--- src/rtl/bilbo_reg.sv ---
// Multi-mode BILBO register: parallel capture, serial scan, PRPG/MISR self-test and clear,
// with all-zero lock-up recovery in PRPG and a signature-length counter in MISR.
module bilbo_reg #(
  parameter int               WIDTH      = 8,
  parameter logic [WIDTH-1:0] TAPS       = 8'b1000_1110,
  parameter logic [WIDTH-1:0] SEED       = 8'b0000_0001,
  parameter int               SIG_CYCLES = 16,
  parameter int               CNT_W      = 8
) (
  input  logic             clk,
  input  logic             rst,
  input  logic             b1,
  input  logic             b2,
  input  logic             prpg,
  input  logic             tdi,
  input  logic [WIDTH-1:0] par_in,
  output logic [WIDTH-1:0] q,
  output logic             tdo,
  output logic             sig_done
);

  typedef enum logic [1:0] {
    MODE_SCAN   = 2'b00,
    MODE_CLEAR  = 2'b01,
    MODE_TEST   = 2'b10,
    MODE_NORMAL = 2'b11
  } mode_t;

  mode_t            mode;
  logic [WIDTH-1:0] q_next;
  logic [WIDTH-1:0] shifted;
  logic [CNT_W-1:0] cnt;
  logic [CNT_W-1:0] cnt_next;
  logic             done_next;

  function automatic logic feedback(input logic [WIDTH-1:0] state);
    return ^(state & TAPS);
  endfunction

  assign mode    = mode_t'({b1, b2});
  assign shifted = {feedback(q), q[WIDTH-1:1]};
  assign tdo     = q[0];

  // Counter and done flag default to cleared so that any exit from MISR restarts the count.
  always_comb begin
    q_next    = q;
    cnt_next  = '0;
    done_next = 1'b0;
    unique case (mode)
      MODE_NORMAL: q_next = par_in;
      MODE_SCAN:   q_next = {tdi, q[WIDTH-1:1]};
      MODE_CLEAR:  q_next = '0;
      MODE_TEST: begin
        if (prpg) begin
          q_next = (q == '0) ? SEED : shifted;
        end else if (sig_done) begin
          cnt_next  = cnt;
          done_next = 1'b1;
        end else begin
          q_next    = shifted ^ par_in;
          cnt_next  = cnt + 1'b1;
          done_next = (cnt == CNT_W'(SIG_CYCLES - 1));
        end
      end
      default: q_next = q;
    endcase
  end

  always_ff @(posedge clk) begin
    if (rst) begin
      q        <= '0;
      cnt      <= '0;
      sig_done <= 1'b0;
    end else begin
      q        <= q_next;
      cnt      <= cnt_next;
      sig_done <= done_next;
    end
  end

endmodule

--- config.mk ---
export PLATFORM = ihp-sg13g2
export DESIGN_NAME = bilbo_reg
export DESIGN_NICKNAME = d
export VERILOG_FILES = /design/src/rtl/bilbo_reg.sv
export SDC_FILE = /design/constraint.sdc
export NUM_CORES = 1
export LEC_CHECK = 0
export BUFFER_PORTS_ARGS = -buffer_cell sg13g2_buf_1
export CAP_MARGIN = 20
export CORE_MARGIN = 24
export CORE_UTILIZATION = 35
export CTS_CLUSTER_SIZE = 4
export DETAILED_ROUTE_END_ITERATION = 8
export PLACE_DENSITY = 0.57
export SYNTH_ARGS = -nofsm -noshare
export SYNTH_HDL_FRONTEND = slang
export SYNTH_SLANG_ARGS = --single-unit
--- constraint.sdc ---
create_clock -name clk -period 1 [get_ports clk]
set_input_delay 0.1 -clock clk [delete_from_list [all_inputs] [get_ports clk]]
set_output_delay 0.1 -clock clk [all_outputs]
set_load 0.05 [all_outputs]
--- ihp-sg13g2_excerpts/config.mk ---
# Some lines of ihp-sg13g2/config.mk
# The design's config.mk overrides what is set with ?=.
export DONT_USE_CELLS += \
sg13g2_lgcp_1 \
sg13g2_sighold \
sg13g2_slgcp_1 \
sg13g2_dfrbp_2
export IO_PLACER_V ?= Metal2
export IO_PLACER_H ?= Metal3
export MIN_ROUTING_LAYER    ?= Metal2
export MAX_ROUTING_LAYER    ?= Metal5
--- ihp-sg13g2_excerpts/tech.lef ---
# Some lines of ihp-sg13g2/lef/sg13g2_tech.lef
LAYER Metal1
  TYPE ROUTING ;
  DIRECTION HORIZONTAL ;
  PITCH 0.42 ;
  WIDTH 0.16 ;
END Metal1
LAYER Metal2
  TYPE ROUTING ;
  DIRECTION VERTICAL ;
  PITCH 0.48 ;
  WIDTH 0.20 ;
END Metal2
LAYER Metal3
  TYPE ROUTING ;
  DIRECTION HORIZONTAL ;
  PITCH 0.42 ;
  WIDTH 0.20 ;
END Metal3
LAYER Metal4
  TYPE ROUTING ;
  DIRECTION VERTICAL ;
  PITCH 0.48 ;
  WIDTH 0.20 ;
END Metal4
LAYER Metal5
  TYPE ROUTING ;
  DIRECTION HORIZONTAL ;
  PITCH 0.42 ;
  WIDTH 0.20 ;
END Metal5
# Some lines of ihp-sg13g2/lef/sg13g2_stdcell.lef
SITE CoreSite
  CLASS CORE ;
  SIZE 0.48 BY 3.78 ;
END CoreSite
--- ihp-sg13g2_excerpts/setRC.tcl ---
# Some lines of ihp-sg13g2/setRC.tcl
# Resistance in kohm and capacitance in pF, per um of wire. Final timing uses extracted values instead.
set_layer_rc -layer Metal2 -resistance 2.53519E-03 -capacitance 1.69121E-04
set_layer_rc -layer Metal3 -resistance 1.54329E-03 -capacitance 1.82832E-04
set_layer_rc -layer Metal4 -resistance 6.31424E-04 -capacitance 1.66454E-04
set_layer_rc -layer Metal5 -resistance 6.84051E-04 -capacitance 8.57431E-05
set_wire_rc -signal -resistance 2.07259E-03 -capacitance 1.73072E-04
set_wire_rc -clock -resistance 2.48603E-03 -capacitance 1.44812E-04
--- ihp-sg13g2_excerpts/cells.lib ---
/* Parts of the Liberty data used for synthesis and timing (excerpt, values as in the source).
   Cells: for some kinds of gate, the type with the most instances after synthesis of the first run.
   Some cells of the worst setup path after synthesis of the first run are included. Some of that
   path's arcs have their delay table, with only the index points near the path's slews and loads.
   The other tables are samples, cut to their first index points. Other cells, attributes and tables
   are omitted. */
/* ihp-sg13g2/lib/sg13g2_stdcell_typ_1p20V_25C.lib */
library (sg13g2_stdcell_typ_1p20V_25C) {
  delay_model : table_lookup;
  capacitive_load_unit (1,pf);
  leakage_power_unit : "1pW";
  time_unit : "1ns";
  voltage_unit : "1V";
  input_threshold_pct_fall : 50;
  input_threshold_pct_rise : 50;
  nom_temperature : 25;
  nom_voltage : 1.2;
  output_threshold_pct_fall : 50;
  output_threshold_pct_rise : 50;
  slew_lower_threshold_pct_fall : 20;
  slew_lower_threshold_pct_rise : 20;
  slew_upper_threshold_pct_fall : 80;
  slew_upper_threshold_pct_rise : 80;
  operating_conditions (sg13g2_stdcell_typ_1p20V_25C) {
    process : 1;
    temperature : 25;
    voltage : 1.2;
  }
  power_lut_template (POWER_7x7ds1) {
    variable_1 : input_transition_time;
    variable_2 : total_output_net_capacitance;
  }
  lu_table_template (TIMING_DELAY_7x7ds1) {
    variable_1 : input_net_transition;
    variable_2 : total_output_net_capacitance;
  }
  power_lut_template (passive_POWER_7x1ds1) {
    variable_1 : input_transition_time;
  }
  cell (sg13g2_dfrbpq_1) {
    area : 48.9888;
    cell_leakage_power : 510.516;
    pin (Q) {
      direction : "output";
      function : "IQ";
      max_capacitance : 0.3;
      timing () {
        related_pin : "CLK";
        timing_sense : non_unate;
        timing_type : rising_edge;
        cell_rise (TIMING_DELAY_7x7ds1) {
          index_1 ("0.0186, 0.0966");
          index_2 ("0.0648, 0.108");
          values ( \
            "0.336742, 0.456284", \
            "0.374646, 0.494267" \
          );
        }
      }
    }
    pin (CLK) {
      direction : "input";
      capacitance : 0.00276968;
      internal_power () {
        rise_power (passive_POWER_7x1ds1) {
          index_1 ("0.0186, 0.0966");
          values ( \
            "0.0110468, 0.0106605" \
          );
        }
      }
    }
    pin (D) {
      direction : "input";
      capacitance : 0.00141962;
    }
    pin (RESET_B) {
      direction : "input";
      capacitance : 0.00508666;
    }
    ff (IQ,IQN) {
      clear : "RESET_B'";
      clocked_on : "CLK";
      next_state : "D";
    }
  }
  cell (sg13g2_inv_4) {
    area : 10.8864;
    pin (Y) {
      direction : "output";
      function : "!(A)";
      max_capacitance : 1.2;
      timing () {
        related_pin : "A";
        timing_sense : negative_unate;
        timing_type : combinational;
        cell_fall (TIMING_DELAY_7x7ds1) {
          index_1 ("0.3294, 0.6408");
          index_2 ("0.001, 0.0936");
          values ( \
            "0.0498548, 0.202455", \
            "0.0632911, 0.277363" \
          );
        }
      }
    }
    pin (A) {
      direction : "input";
      capacitance : 0.0112211;
    }
  }
  cell (sg13g2_nand3_1) {
    area : 9.072;
    cell_leakage_power : 87.1848;
    pin (Y) {
      direction : "output";
      function : "!(A*B*C)";
      max_capacitance : 0.3;
      timing () {
        related_pin : "C";
        timing_sense : negative_unate;
        timing_type : combinational;
        cell_fall (TIMING_DELAY_7x7ds1) {
          index_1 ("0.0186, 0.0966, 0.174");
          index_2 ("0.001, 0.0234, 0.039");
          values ( \
            "0.0571511, 0.192513, 0.285443", \
            "0.0828929, 0.223763, 0.317191", \
            "0.099889, 0.250183, 0.344842" \
          );
        }
      }
    }
    pin (A) {
      direction : "input";
      capacitance : 0.00287977;
    }
    pin (B) {
      direction : "input";
      capacitance : 0.00300949;
    }
    pin (C) {
      direction : "input";
      capacitance : 0.00297917;
    }
  }
  cell (sg13g2_nor2_1) {
    area : 7.2576;
    cell_leakage_power : 82.9235;
    pin (Y) {
      direction : "output";
      function : "!(A+B)";
      max_capacitance : 0.3;
    }
    pin (A) {
      direction : "input";
      capacitance : 0.00304068;
    }
    pin (B) {
      direction : "input";
      capacitance : 0.00291906;
    }
  }
  cell (sg13g2_nor4_1) {
    area : 10.8864;
    pin (Y) {
      direction : "output";
      function : "!(A+B+C+D)";
      max_capacitance : 0.3;
      timing () {
        related_pin : "A";
        timing_sense : negative_unate;
        timing_type : combinational;
        cell_rise (TIMING_DELAY_7x7ds1) {
          index_1 ("0.0186, 0.0966");
          index_2 ("0.001, 0.0234");
          values ( \
            "0.11587, 0.382602", \
            "0.141161, 0.408673" \
          );
        }
      }
    }
    pin (A) {
      direction : "input";
      capacitance : 0.00298675;
    }
    pin (B) {
      direction : "input";
      capacitance : 0.003003;
    }
    pin (C) {
      direction : "input";
      capacitance : 0.00297233;
    }
    pin (D) {
      direction : "input";
      capacitance : 0.00283259;
    }
  }
  cell (sg13g2_o21ai_1) {
    area : 9.072;
    cell_leakage_power : 126.64;
    pin (Y) {
      direction : "output";
      function : "!((A1+A2)*B1)";
      max_capacitance : 0.3;
      internal_power () {
        related_pin : "B1";
        rise_power (POWER_7x7ds1) {
          index_1 ("0.0186, 0.0966, 0.174");
          index_2 ("0.001, 0.0234, 0.039");
          values ( \
            "0.00172614, 0.00224959, 0.00224182", \
            "0.00156982, 0.00200902, 0.00204874", \
            "0.00172095, 0.00186158, 0.00200056" \
          );
        }
      }
    }
    pin (A1) {
      direction : "input";
      capacitance : 0.00337155;
    }
    pin (A2) {
      direction : "input";
      capacitance : 0.0033406;
    }
    pin (B1) {
      direction : "input";
      capacitance : 0.00320963;
    }
  }
  cell (sg13g2_or4_1) {
    area : 14.5152;
    pin (X) {
      direction : "output";
      function : "(A+B+C+D)";
      max_capacitance : 0.3;
      timing () {
        related_pin : "B";
        timing_sense : positive_unate;
        timing_type : combinational;
        cell_rise (TIMING_DELAY_7x7ds1) {
          index_1 ("0.174, 0.3294, 0.6408");
          index_2 ("0.001, 0.0234");
          values ( \
            "0.13646, 0.206272", \
            "0.177688, 0.250115", \
            "0.236231, 0.315369" \
          );
        }
      }
    }
    pin (A) {
      direction : "input";
      capacitance : 0.00258785;
    }
    pin (B) {
      direction : "input";
      capacitance : 0.00249715;
    }
    pin (C) {
      direction : "input";
      capacitance : 0.00246439;
    }
    pin (D) {
      direction : "input";
      capacitance : 0.00238229;
    }
  }
}
# After elaboration in Yosys (flattened, before gate mapping)
# Index checks and enable logic that the tools add are counted.
# Widths: inputs -> output; s select.
# op_classes
addsub	1
n_eq_ne	5
n_mux	5
n_bitwise	2
reduce_logical	4
# op_table
cell	n
$pmux 8 s4	1
$mux 8	3
$add 8x1->8 const B	1
$eq 8x4->1 const B	1
$logic_not 8->1	1
$reduce_xor 8->1	1
$xor 8x8->8	1
$eq 2x2->1 const B	2
$ne 3x3->1 const B	1
$reduce_or 3->1	1
$eq 2x1->1 const B	1
$logic_not 2->1	1
$mux 1	1
$not 1->1	1
# totals
ff_bits	17
in_bits	14
output_inout_bits	10

# Depth between registers and ports, before layout
# Gate-level depths: netlist of the first run.
# logic_depth
depth_word	5
ltp_mapped	5
depth_no_buf	4

# Worst setup path before layout of the first run
# Ideal clock, no wire load.
# synth_timing
path_kind	reg-to-reg
from	register sig_done
to	register q[7]
arrival_ns	0.885
setup_slack_ns	-0.011
path_stages_with_launch	5
cell_sequence	dfrbpq_1 -> inv_4 -> nor4_1 -> or4_1 -> nand3_1
# synth_via
elab_chain_cells	1
# synth_lines
element	line	rtl
from (decl)	19	output logic sig_done
from (signal assigned)	77	sig_done <= done_next;
$ne 3x3->1 (no source line)	-	
to (signal assigned)	75	q <= q_next;
to (decl)	17	output logic [WIDTH-1:0] q,
# No other way between the ends.
# A chain may end at the register's enable or synchronous reset.

# Final worst setup path of the first run
# layout_timing
from	register q[2]
to	register q[7]
# layout_via
elab_chain_cells	5
elab_cells_between_ends	7
cone_classes	mux (4); bitwise (1); reduce/logical (2)
# layout_lines
element	line	rtl
$reduce_xor 8->1	37	return ^(state & TAPS);
$xor 8x8->8	60	q_next = shifted ^ par_in;
$mux 8	56	end else if (sig_done) begin
$mux 8 *	54	if (prpg) begin
$pmux 8 s4 *	49	unique case (mode)
# Every way passes the cells marked *; elsewhere a longest branch is shown, timed or not. The select of a mux whose other input is x is not followed.

# Cells and area after synthesis of the first run, for the excerpt's cell types
# synth_cell_usage
cell	n	total_area_um2
o21ai_1	18	163.3
dfrbpq_1	17	832.8
nand3_1	12	108.9
nor2_1	8	58.1
nor4_1	3	32.7
or4_1	2	29.0
inv_4	1	10.9
types not in the excerpt (25)	65	752.9
total	126	1988.5

# Worst setup path after synthesis of the first run, arc by arc
# Ideal clock, no wire load.
# synth_path_start
path_kind	reg-to-reg
launch_clk_at_ns	0.0000
# synth_path_arcs
cell	arc	edge_in_out	in_slew_ns	load_pF	arc_delay_ns
dfrbpq_1	CLK -> Q	rise -> rise	0.0000	0.0822	0.3758
inv_4	A -> Y	rise -> fall	0.3388	0.0237	0.0882
nor4_1	A -> Y	fall -> rise	0.0694	0.0074	0.2086
or4_1	B -> X	rise -> rise	0.1959	0.0031	0.1489
nand3_1	C -> Y	rise -> fall	0.0311	0.0014	0.0639
# synth_path_end
arrival_ns	0.8853
required_ns	0.8748
setup_slack_ns	-0.0105

==> impl_results.md, run 1 <==
* Status: complete, no violations
* Worst skew pair latency at 0.19 ns
* Synth area leaders: dfrbpq_1 42%, o21ai_1 8.2%, nand3_1 5.5%, xor2_1 5.1%, a221oi_1 4.4%
* Pwr Total at 1491 uW
* Tightest Pin Transition at roughly 0.23 ns
* Tapcell Cnt at 0
* Seq cells post-synth at 17
* Post-synth top area cell: dfrbpq_1
* Final Max Slew Viols at 0
* Die Height at 123.4 um
* Leading cell type in the layout, fill and taps excluded: buf_1
* Flop2flop setup slack at 0.12 ns
* Final Hold Viols at 0
* Vias in the first global route at 1,014
* PwrDens at 629.3 nW/um^2
* Final critical-path required period at 0.8834 ns
* First-pass GRT wire length at 6480 um
* Largest net degree at the start of global routing at 9
* Via density at ~6.0
* Clk buf depth at 2
* Hold path endpoint: q[5]
* Syn Std Cell Area at 1989 um^2
* Post-DRT Antenna Nets at 0
* Reg-to-Reg Start: q[2]
* Die area at 15,220 um^2
* R2R Path End: q[7]
* Peak supply drop at 2213 uV
* Hold buffers post-CTS at 0
* Yosys warns at 1
* Mean post-synth cell area at ~16 um^2
* Root Driver: buf_4
* Worst Hold Path Cells at 2
* CTS tree: done
* Drt first-iter violations at between 70 and 80
* Worst Setup Path Type: register to register
* Nets at around 190
* FF-to-FF path depth at 5
* Slew headroom at 90.66%
* Router iterations before antenna repair at 4
* CP endpoint kind: register
* GP Congestion at roughly 0.52
* Grt ovf at 0
* Top-area cell type share of the netlist area at 41.88%
* RSZ-0062 raised after global routing: false
* Arr. time, crit path at 0.96 ns
* Highest-count cells in the layout ignoring fill and taps: 35 x buf_1, 18 x o21ai_1, 17 x tiehi
* Beginning of the worst hold path: rst
* Initial antenna violation count at 0
* Max H-tree Level at 2
* DRC Markers at 0
* Leakage at 0.1961 uW
* Max-fanout violation count at 0
* Synth cell types at 32
* Post-layout util at between 40% and 50%
* Synthesized instance count at ~130
* Count of input and output buffers at 23
* Post-route clock period utilization at 88.34%
* Final setup viols at 0
* CP startpoint kind: register
* Boundary Pins at 24
* Wirelength, routed at 4153 um
* Die width at 123.4 um
* Hold WC Path Type: primary input to register
* Via count at 1,080
* Initial Util at between 30% and 40%
* Num rows at 19
* Clock Sinks at 17
* Clk_skew at 0.002726 ns
* Core area at 5412 um^2
* Layout area overhead at 19.16%
* Ratio of cells with drive above 1 in the final layout at around 7.7%
* Maxcap violations at 0
* Clock-pin slew on the worst setup and hold paths at roughly 0.04 ns
* Num CTS Buffers at 5
* Sequential area share after synthesis at approximately two fifths
* Fmax at between 1000 and 1500 MHz
* Antenna Cells at 0
* Total GRT Usage at 3.831%
* Worst path required time at 1.07 ns
* DPL Wire Length at 3241 um
* Worst Path Max Fanout at 6
* Drt wl/cell at ~23 um
## routing by layer
metal	GRT usage, %	vias to the layer above	routed length [um]	part of all wire [%]
Metal5	0	-	0	0
Metal4	0	0	62	1.5
Metal3	6.175	11	1933	47
Metal2	9.537	502	2157	52
Metal1	-	567	-	-
## cell usage after synthesis (all sizes together)
cell    number
a22oi        3
nor2         8
nor4         3
nand4        6
dfrbpq      17
buf          6
nor2b        8
xnor2        3
nand2b       3
o21ai       18
nand3b       1
and2         1
a21oi        6
nor3         3
inv          5
or4          2
nand3       12
tiehi        1
nand2        3
xor2         7
or2          1
a221oi       6
or3          1
and3         1
a21o         1
## cell type report
class / count / area [um^2]
Timing Repair Buffer: 37 / 272.2
Inverter: 5 / 32.66
Fill cell: 348 / 3043
Sequential cell: 17 / 834.6
Clock buffer: 5 / 72.58
Multi-Input combinational cell: 97 / 1018
Clock inverter: 3 / 16.33
Tie cell: 17 / 123.4
## worst max-delay path: stages (launching register included)
cell      delay (ns)
dfrbpq_1        0.24
buf_1           0.13
xnor2_1         0.11
nand3_1         0.11
or3_1           0.14
nand3_1         0.04
## stage by stage
stage	hold WS, ns	setup slack [ns]	cells	setup TNS (ns)	instance area [um^2]
3_3_place_gp	0.3003	0.05070	173	0	2277
6_report	0.1065	0.1166	181	0	2370
4_1_cts	0.09908	0.06869	181	0	2366
3_5_place_dp	0.2992	-0.003663	173	-0.003663	2277
5_1_grt	0.1062	0.04777	181	0	2370
2_1_floorplan	0.1527	0.05570	142	0	2107
## repair_timing
action | 4_1_cts | 5_1_grt
setup buffers | 0 | 0
gates resized for setup | 0 | 1
setup endpoints to repair | 0 | 2
## state kept, by name (all words and copies together), names as in the netlist
register  count
sig_done      1
cnt           8
q             8
## worst max path at each step
stage / to / startpoint / slack [ns] / cells after the start
floorplan: q[0] / q[2] / 0.06 / 4
CTS: q[4] / sig_done / 0.07 / 4
global placement: q[6] / b1 / 0.05 / 6
detailed placement: q[3] / b1 / -0.004 / 6
finish: q[7] / q[2] / 0.12 / 5
global route: cnt[6] / cnt[0] / 0.05 / 4
## power breakdown
group	total [uW]	switching, uW	internal, uW
logic	168	110	57.8
clock network	366	173	193
registers	957	16.4	941
total	1490	299	1190
## cells by family after synthesis
group	synth area share [%]
flops	41.88
buf+inv	6.752
other cells	0.3650
simple gates	26.10
compound gates	17.60
xor+xnor	7.300
(Power assumes the default switching activity.)
==> inputs of run 2 (changes only) <==
--- a/config.mk
+++ b/config.mk
@@ -7,11 +7,11 @@
 export LEC_CHECK = 0
 export BUFFER_PORTS_ARGS = -buffer_cell sg13g2_buf_1
 export CAP_MARGIN = 20
-export CORE_MARGIN = 24
-export CORE_UTILIZATION = 35
+export CORE_AREA = 24 24 87 90
 export CTS_CLUSTER_SIZE = 4
 export DETAILED_ROUTE_END_ITERATION = 8
-export PLACE_DENSITY = 0.57
+export DIE_AREA = 0 0 111 114
+export PLACE_DENSITY = 0.77
 export SYNTH_ARGS = -nofsm -noshare
 export SYNTH_HDL_FRONTEND = slang
 export SYNTH_SLANG_ARGS = --single-unit
==> run 2 against run 1 <==
Critical path type unchanged. Fmax decreased by 4.4%. Utilization increased by 17 points. First-iteration DRC count decreased by 45%. Clock power decreased by 23%. Power decreased by 6.1%. Sequential share of layout area increased by 0.77 points. Final cell count decreased by 1.1%. Via count about the same. Combinational power about the same. Count of clock-buffer cells in the layout unchanged. Largest cell class unchanged.
==> impl_results.md, run 2 (synthesis results as in run 1) <==
* Grt ovf at 0 (unchanged)
* Max H-tree Level at 2 (unchanged)
* RSZ-0062 raised after global routing: false
* Sw frac at 21.33% (+1.2 points)
* Initial antenna violation count at 0 (unchanged)
* Leading cell type in the layout, fill and taps excluded: buf_1
* Fill cells at 220 (-37%)
* Clock Sinks at 17 (unchanged)
* Area occupied by multi-input gates at 1014 um^2 (-0.36%)
* Slew headroom at 90.13% (-0.53 points)
* Wirelength, routed at 4194 um (+0.99%)
* Die Height at 114 um (-7.6%)
* Num CTS Buffers at 5 (unchanged)
* Part of the power in registers at 68.0% (+3.8 points)
* Vias in the first global route at 1,101 (+8.6%)
* Final Hold Viols at 0 (unchanged)
* Boundary Pins at 24 (unchanged)
* Post-route clock period utilization at 92.42% (+4.1 points)
* Worst Setup Path Type: register to register
* Gate power share at 11.9% (+0.6 points)
* Fmax at 1082 MHz (-4.4%)
* Clock-pin slew on the worst setup and hold paths at 0.06 ns (+0.02 ns)
* Via count at 1,081 (+0.093%)
* Post-DRT Antenna Nets at 0 (unchanged)
* Root Driver: buf_2
* Worst Path Max Fanout at 6 (unchanged)
* Final Max Slew Viols at 0 (unchanged)
* CTS tree: done
* Router iterations before antenna repair at 4 (unchanged)
* Final critical-path required period at 0.9242 ns (+0.04079 ns)
* Nets at 192 (-1.0%)
* Leakage at 0.09814 uW (-50%)
* Antenna Cells at 0 (unchanged)
* Status: complete, no violations
* First-pass GRT wire length at 6710 um (+3.5%)
* GP Congestion at 0.5045 (-3.8%)
* Core area at 3803 um^2 (-30%)
* Clock share of power at 20.0% (-4.5 points)
* Peak supply drop at 7908 uV (+260%)
* Drt first-iter violations at 43 (-45%)
* Biggest regs: cnt (8), q (8), sig_done (1)
* Initial Util at 52.29% (+16 points)
* Final setup viols at 0 (unchanged)
* Net Switching at 298.6 uW (-0.28%)
* PwrDens at 602.5 nW/um^2 (-4.3%)
* Tapcell Cnt at 0 (unchanged)
* Clk buf depth at 2 (unchanged)
* DPL Wire Length at 3358 um (+3.6%)
* Worst skew pair latency at 0.19 ns (about the same)
* CP endpoint kind: register
* Maxcap violations at 0 (unchanged)
* Total GRT Usage at 4.864% (+1.0 points)
* Drt wl/cell at 23.43 um (+2.1%)
* Post-CTS setup buffers at 0 (unchanged)
* DRC Markers at 0 (unchanged)
* Worst path required time at 1.06 ns (about the same)
* CP startpoint kind: register
* WHS at 0.1019 ns (-0.004641 ns)
* Clk_skew at 0.008919 ns (+0.006193 ns)
* Arr. time, crit path at 0.98 ns (+0.02 ns)
* Largest net degree at the start of global routing at 9 (unchanged)
* Ratio of cells with drive above 1 in the final layout at 7.263% (-0.47 points)
* Num rows at 16 (-3)
* Die width at 111 um (-10%)
* FF/Latch Area at 836.4 um^2 (+0.22%)
* Tightest Pin Transition at 0.2474 ns (+0.01318 ns)
* Layout area overhead at 16.88%
* Count of input and output buffers at 23 (unchanged)
* Max-fanout violation count at 0 (unchanged)
* Via density at 6.039 (+1.2%)
* Die area at 12,650 um^2 (-17%)
* Hold WC Path Type: primary input to register
* Setup TNS at 0 ns (unchanged)
* Post-layout util at 61.12% (+17 points)
* Highest-count cells in the layout ignoring fill and taps: 34 x buf_1, 18 x o21ai_1, 17 x tiehi
* Internal at 1102 uW (-7.5%)
==> run 2: power by group through the flow <==
| stage | clock (uW) | combinational (uW) | sequential [uW] |
|---|---|---|---|
| CTS | 291 | 166 | 951 |
| finish | 281 | 167 | 952 |
| floorplan | 0 | 96.4 | 992 |
| detailed placement | 0 | 165 | 968 |
| global route | 319 | 184 | 953 |
| global placement | 0 | 160 | 967 |
==> run 2: cell type report <==
type	instances	share of cell area (%)
multi-input cells	97	43.64
flip-flops and latches	17	35.99
repair buffers	35	11.01
tie cells	17	5.308
clock buffers	5	1.952
inverters	5	1.405
clock inverters	3	0.7026
==> run 2: critical path: stages (launching register included) <==
cell	delay, ns
dfrbpq_2	0.23
nor2b_1	0.16
nand2_1	0.18
o21ai_1	0.15
a221oi_1	0.06
==> run 2: through the flow <==
stage	instance area, um^2	power, uW	instances	worst slack [ns]
floorplan	2107	1089	142	0.05570
global placement	2261	1127	171	0.08788
detailed placement	2261	1133	171	0.03383
CTS	2322	1409	179	0.06765
global route	2324	1455	179	0.01430
finish	2324	1400	179	0.07584
==> run 2: metal layers <==
layer | wire length, um | track usage (%) | up-vias | part of all wire, %
Metal2 | 2089 | 12.19 | 471 | 50
Metal3 | 1900 | 7.843 | 48 | 45
Metal4 | 204 | 0 | 0 | 4.9
Metal1 | - | - | 562 | -
Metal5 | 0 | 0 | - | 0
==> run 2: what timing repair did <==
action                     in CTS  in global routing
gates resized for setup         0                  1
hold buffers                    0                  0
setup endpoints to repair       0                  1
==> run 2: path summary, 6_finish.rpt <==
check	end	startpoint	cells after the start	slack, ns
setup / recovery	q[2]	sig_done	4	0.08
hold / removal	q[5]	rst	2	0.10
setup reg to reg	q[2]	sig_done	4	0.08
hold reg to reg	sig_done	cnt[0]	2	0.32
==> inputs of run 3 (changes only) <==
--- a/config.mk
+++ b/config.mk
@@ -7,11 +7,13 @@
 export LEC_CHECK = 0
 export BUFFER_PORTS_ARGS = -buffer_cell sg13g2_buf_1
 export CAP_MARGIN = 20
-export CORE_AREA = 24 24 87 90
+export CELL_PAD_IN_SITES_DETAIL_PLACEMENT = 1
+export CELL_PAD_IN_SITES_GLOBAL_PLACEMENT = 2
+export CORE_MARGIN = 24
+export CORE_UTILIZATION = 36
 export CTS_CLUSTER_SIZE = 4
 export DETAILED_ROUTE_END_ITERATION = 8
-export DIE_AREA = 0 0 111 114
-export PLACE_DENSITY = 0.77
+export PLACE_DENSITY = 0.83
 export SYNTH_ARGS = -nofsm -noshare
 export SYNTH_HDL_FRONTEND = slang
 export SYNTH_SLANG_ARGS = --single-unit
==> run 3 against run 2 <==
Flip-flop and latch count stayed put. Via count shrank 0.28%. Critical path depth increased by 1. Hold slack got worse by 0.0077 ns. Clock power rose by 31%. Critical endpoint is now q[7]. Highest routed layer unchanged.
==> impl_results.md, run 3 (synthesis results as in run 1) <==
* PwrDens at 625.2 nW/um^2 (+3.8%)
* Highest routed metal layer: Metal4
* RSZ-0062 raised after global routing: false
* Fmax at 1091 MHz (+0.84%)
* Boundary Pins at 24 (unchanged)
* Die width at 122.3 um (+10%)
* DPL Wire Length at 3637 um (+8.3%)
* Wirelength, routed at 4593 um (+9.5%)
* DR WL Metal4 at 55 um (-73%)
* Total GRT Usage at 4.615% (-0.25 points)
* Max H-tree Level at 2 (unchanged)
* Layout area overhead at 20.26%
* CTS tree: done
* Final Hold Viols at 0 (unchanged)
* Slowest stage delay, CP at 0.23 ns (about the same)
* Max-fanout violation count at 0 (unchanged)
* Reg-to-Reg Start: q[2]
* Post-DRT Antenna Nets at 0 (unchanged)
* Final critical-path required period at 0.9165 ns (-0.007694 ns)
* Final Max Slew Viols at 0 (unchanged)
* Status: complete, no violations
* Maxcap violations at 0 (unchanged)
* Drt wl/cell at 24.96 um (+6.5%)
* Arr. time, crit path at 0.99 ns (about the same)
* DRC Markers at 0 (unchanged)
* Worst setup margin at 0.08354 ns (+0.007694 ns)
* Root Driver: buf_4
* Setup TNS at 0 ns (unchanged)
* Clock Sinks at 17 (unchanged)
* Fill cells at 410 (+86%)
* Setup Slack @ Placement at 0.03441 ns (+0.0005737 ns)
* Via density at 5.859 (-3.0%)
* Biggest regs: cnt (8), q (8), sig_done (1)
* Num rows at 19 (+3)
* Pwr Total at 1495 uW (+6.8%)
* Worst Setup Path Type: register to register
* WL Metal3 at 1845 um (-2.9%)
* Drt first-iter violations at 62 (+44%)
* Vias in the first global route at 1,153 (+4.7%)
* Post-layout util at 45.04% (-16 points)
* Ratio of cells with drive above 1 in the final layout at 7.609% (+0.35 points)
* Post-route clock period utilization at 91.65% (-0.77 points)
* Grt ovf at 0 (unchanged)
* CP endpoint kind: register
* Count of input and output buffers at 23 (unchanged)
* Worst path required time at 1.07 ns (about the same)
* CP cell instances: buf_1 -> xnor2_1 -> nand3_1 -> or3_1 -> nand3_1
* Num CTS Buffers at 5 (unchanged)
* Largest net degree at the start of global routing at 9 (unchanged)
* Via count at 1,078 (-0.28%)
* Antenna Cells at 0 (unchanged)
* Peak supply drop at 8717 uV (+10%)
* Nets at 197 (+2.6%)
* FF-to-FF path depth at 5 (+1)
* Worst skew pair latency at 0.19 ns (about the same)
* Final setup viols at 0 (unchanged)
* Flop2flop setup slack at 0.08 ns (about the same)
* CP dominant cell by count: nand3_1
* Leading cell type in the layout, fill and taps excluded: buf_1
* Tapcell Cnt at 0 (unchanged)
* CP endpoint: q[7]
* First-pass GRT wire length at 7509 um (+12%)
* Die Height at 122.3 um (+7.3%)
* Leakage at 0.1680 uW (+71%)
* DRT Metal2 WL at 2691 um (+29%)
* Highest-count cells in the layout ignoring fill and taps: 38 x buf_1, 18 x o21ai_1, 17 x tiehi
* Core area at 5309 um^2 (+40%)
* Die area at 14,960 um^2 (+18%)
* GP Congestion at 0.5010 (-0.69%)
* Clk buf depth at 2 (unchanged)
* Slew headroom at 90.32% (+0.19 points)
* R2R Path End: q[7]
* Slowest-stage cell, CP: dfrbpq_1
* Worst Setup SP: q[2]
* Clock-pin slew on the worst setup and hold paths at 0.04 ns (-0.02 ns)
* Finished Cell Area at 2391 um^2 (+2.9%)
* Worst Path Max Fanout at 5 (-1)
* Beginning of the worst hold path: rst
* Router iterations before antenna repair at 4 (unchanged)
* Placed Area at 2275 um^2 (+0.64%)
* Clk_skew at 0.003275 ns (-0.005644 ns)
* Initial Util at 37.46% (-15 points)
* Hold WC Path Type: primary input to register
* Initial antenna violation count at 0 (unchanged)
* CP startpoint kind: register
* Tightest Pin Transition at 0.2427 ns (-0.004660 ns)
## run 3: where the power goes
group          internal (uW)  total (uW)  switching [uW]
logic                   59.1         172             113
registers                941         956            15.0
clock network            193         367             174
## run 3: through the flow
stage	hold WS, ns	instances
floorplan	0.1527	142
global placement	0.2944	173
detailed placement	0.2938	173
CTS	0.09301	181
global route	0.1063	184
finish	0.09415	184
## run 3: what timing repair did
| item | in CTS | in global routing |
|---|---|---|
| hold buffers | 0 | 0 |
| resized for setup | 0 | 1 |
| setup endpoints to repair | 0 | 8 |
| setup buffers | 0 | 3 |
## run 3: critical path, delay by kind of cell, from the launching register on
family	cells	cell delay (ns)
simple gates	3	0.30
flops	1	0.23
buf+inv	1	0.14
xor+xnor	1	0.12
## run 3: worst min-delay path by stage
stage,to,slack [ns],cells past startpoint
after detailed placement,q[5],0.29,2
after CTS,q[5],0.09,2
after global routing,q[5],0.11,2
after floorplan,q[5],0.15,1
final,q[5],0.09,2
after global placement,q[5],0.29,2
## run 3: final cells by class
cell class / instances / area [um^2] / area share [%]
Timing Repair Buffer: 40 / 293.9 / 12.29
Sequential cell: 17 / 834.6 / 34.90
Clock inverter: 3 / 16.33 / 0.6829
Tie cell: 17 / 123.4 / 5.159
Multi-Input combinational cell: 97 / 1018 / 42.56
Clock buffer: 5 / 72.58 / 3.035
Inverter: 5 / 32.66 / 1.366
## run 3: layer usage
metal,up-vias,global-route usage (%)
Metal1,572,-
Metal2,491,12.77
Metal3,15,6.478
Metal4,0,0
Metal5,-,0
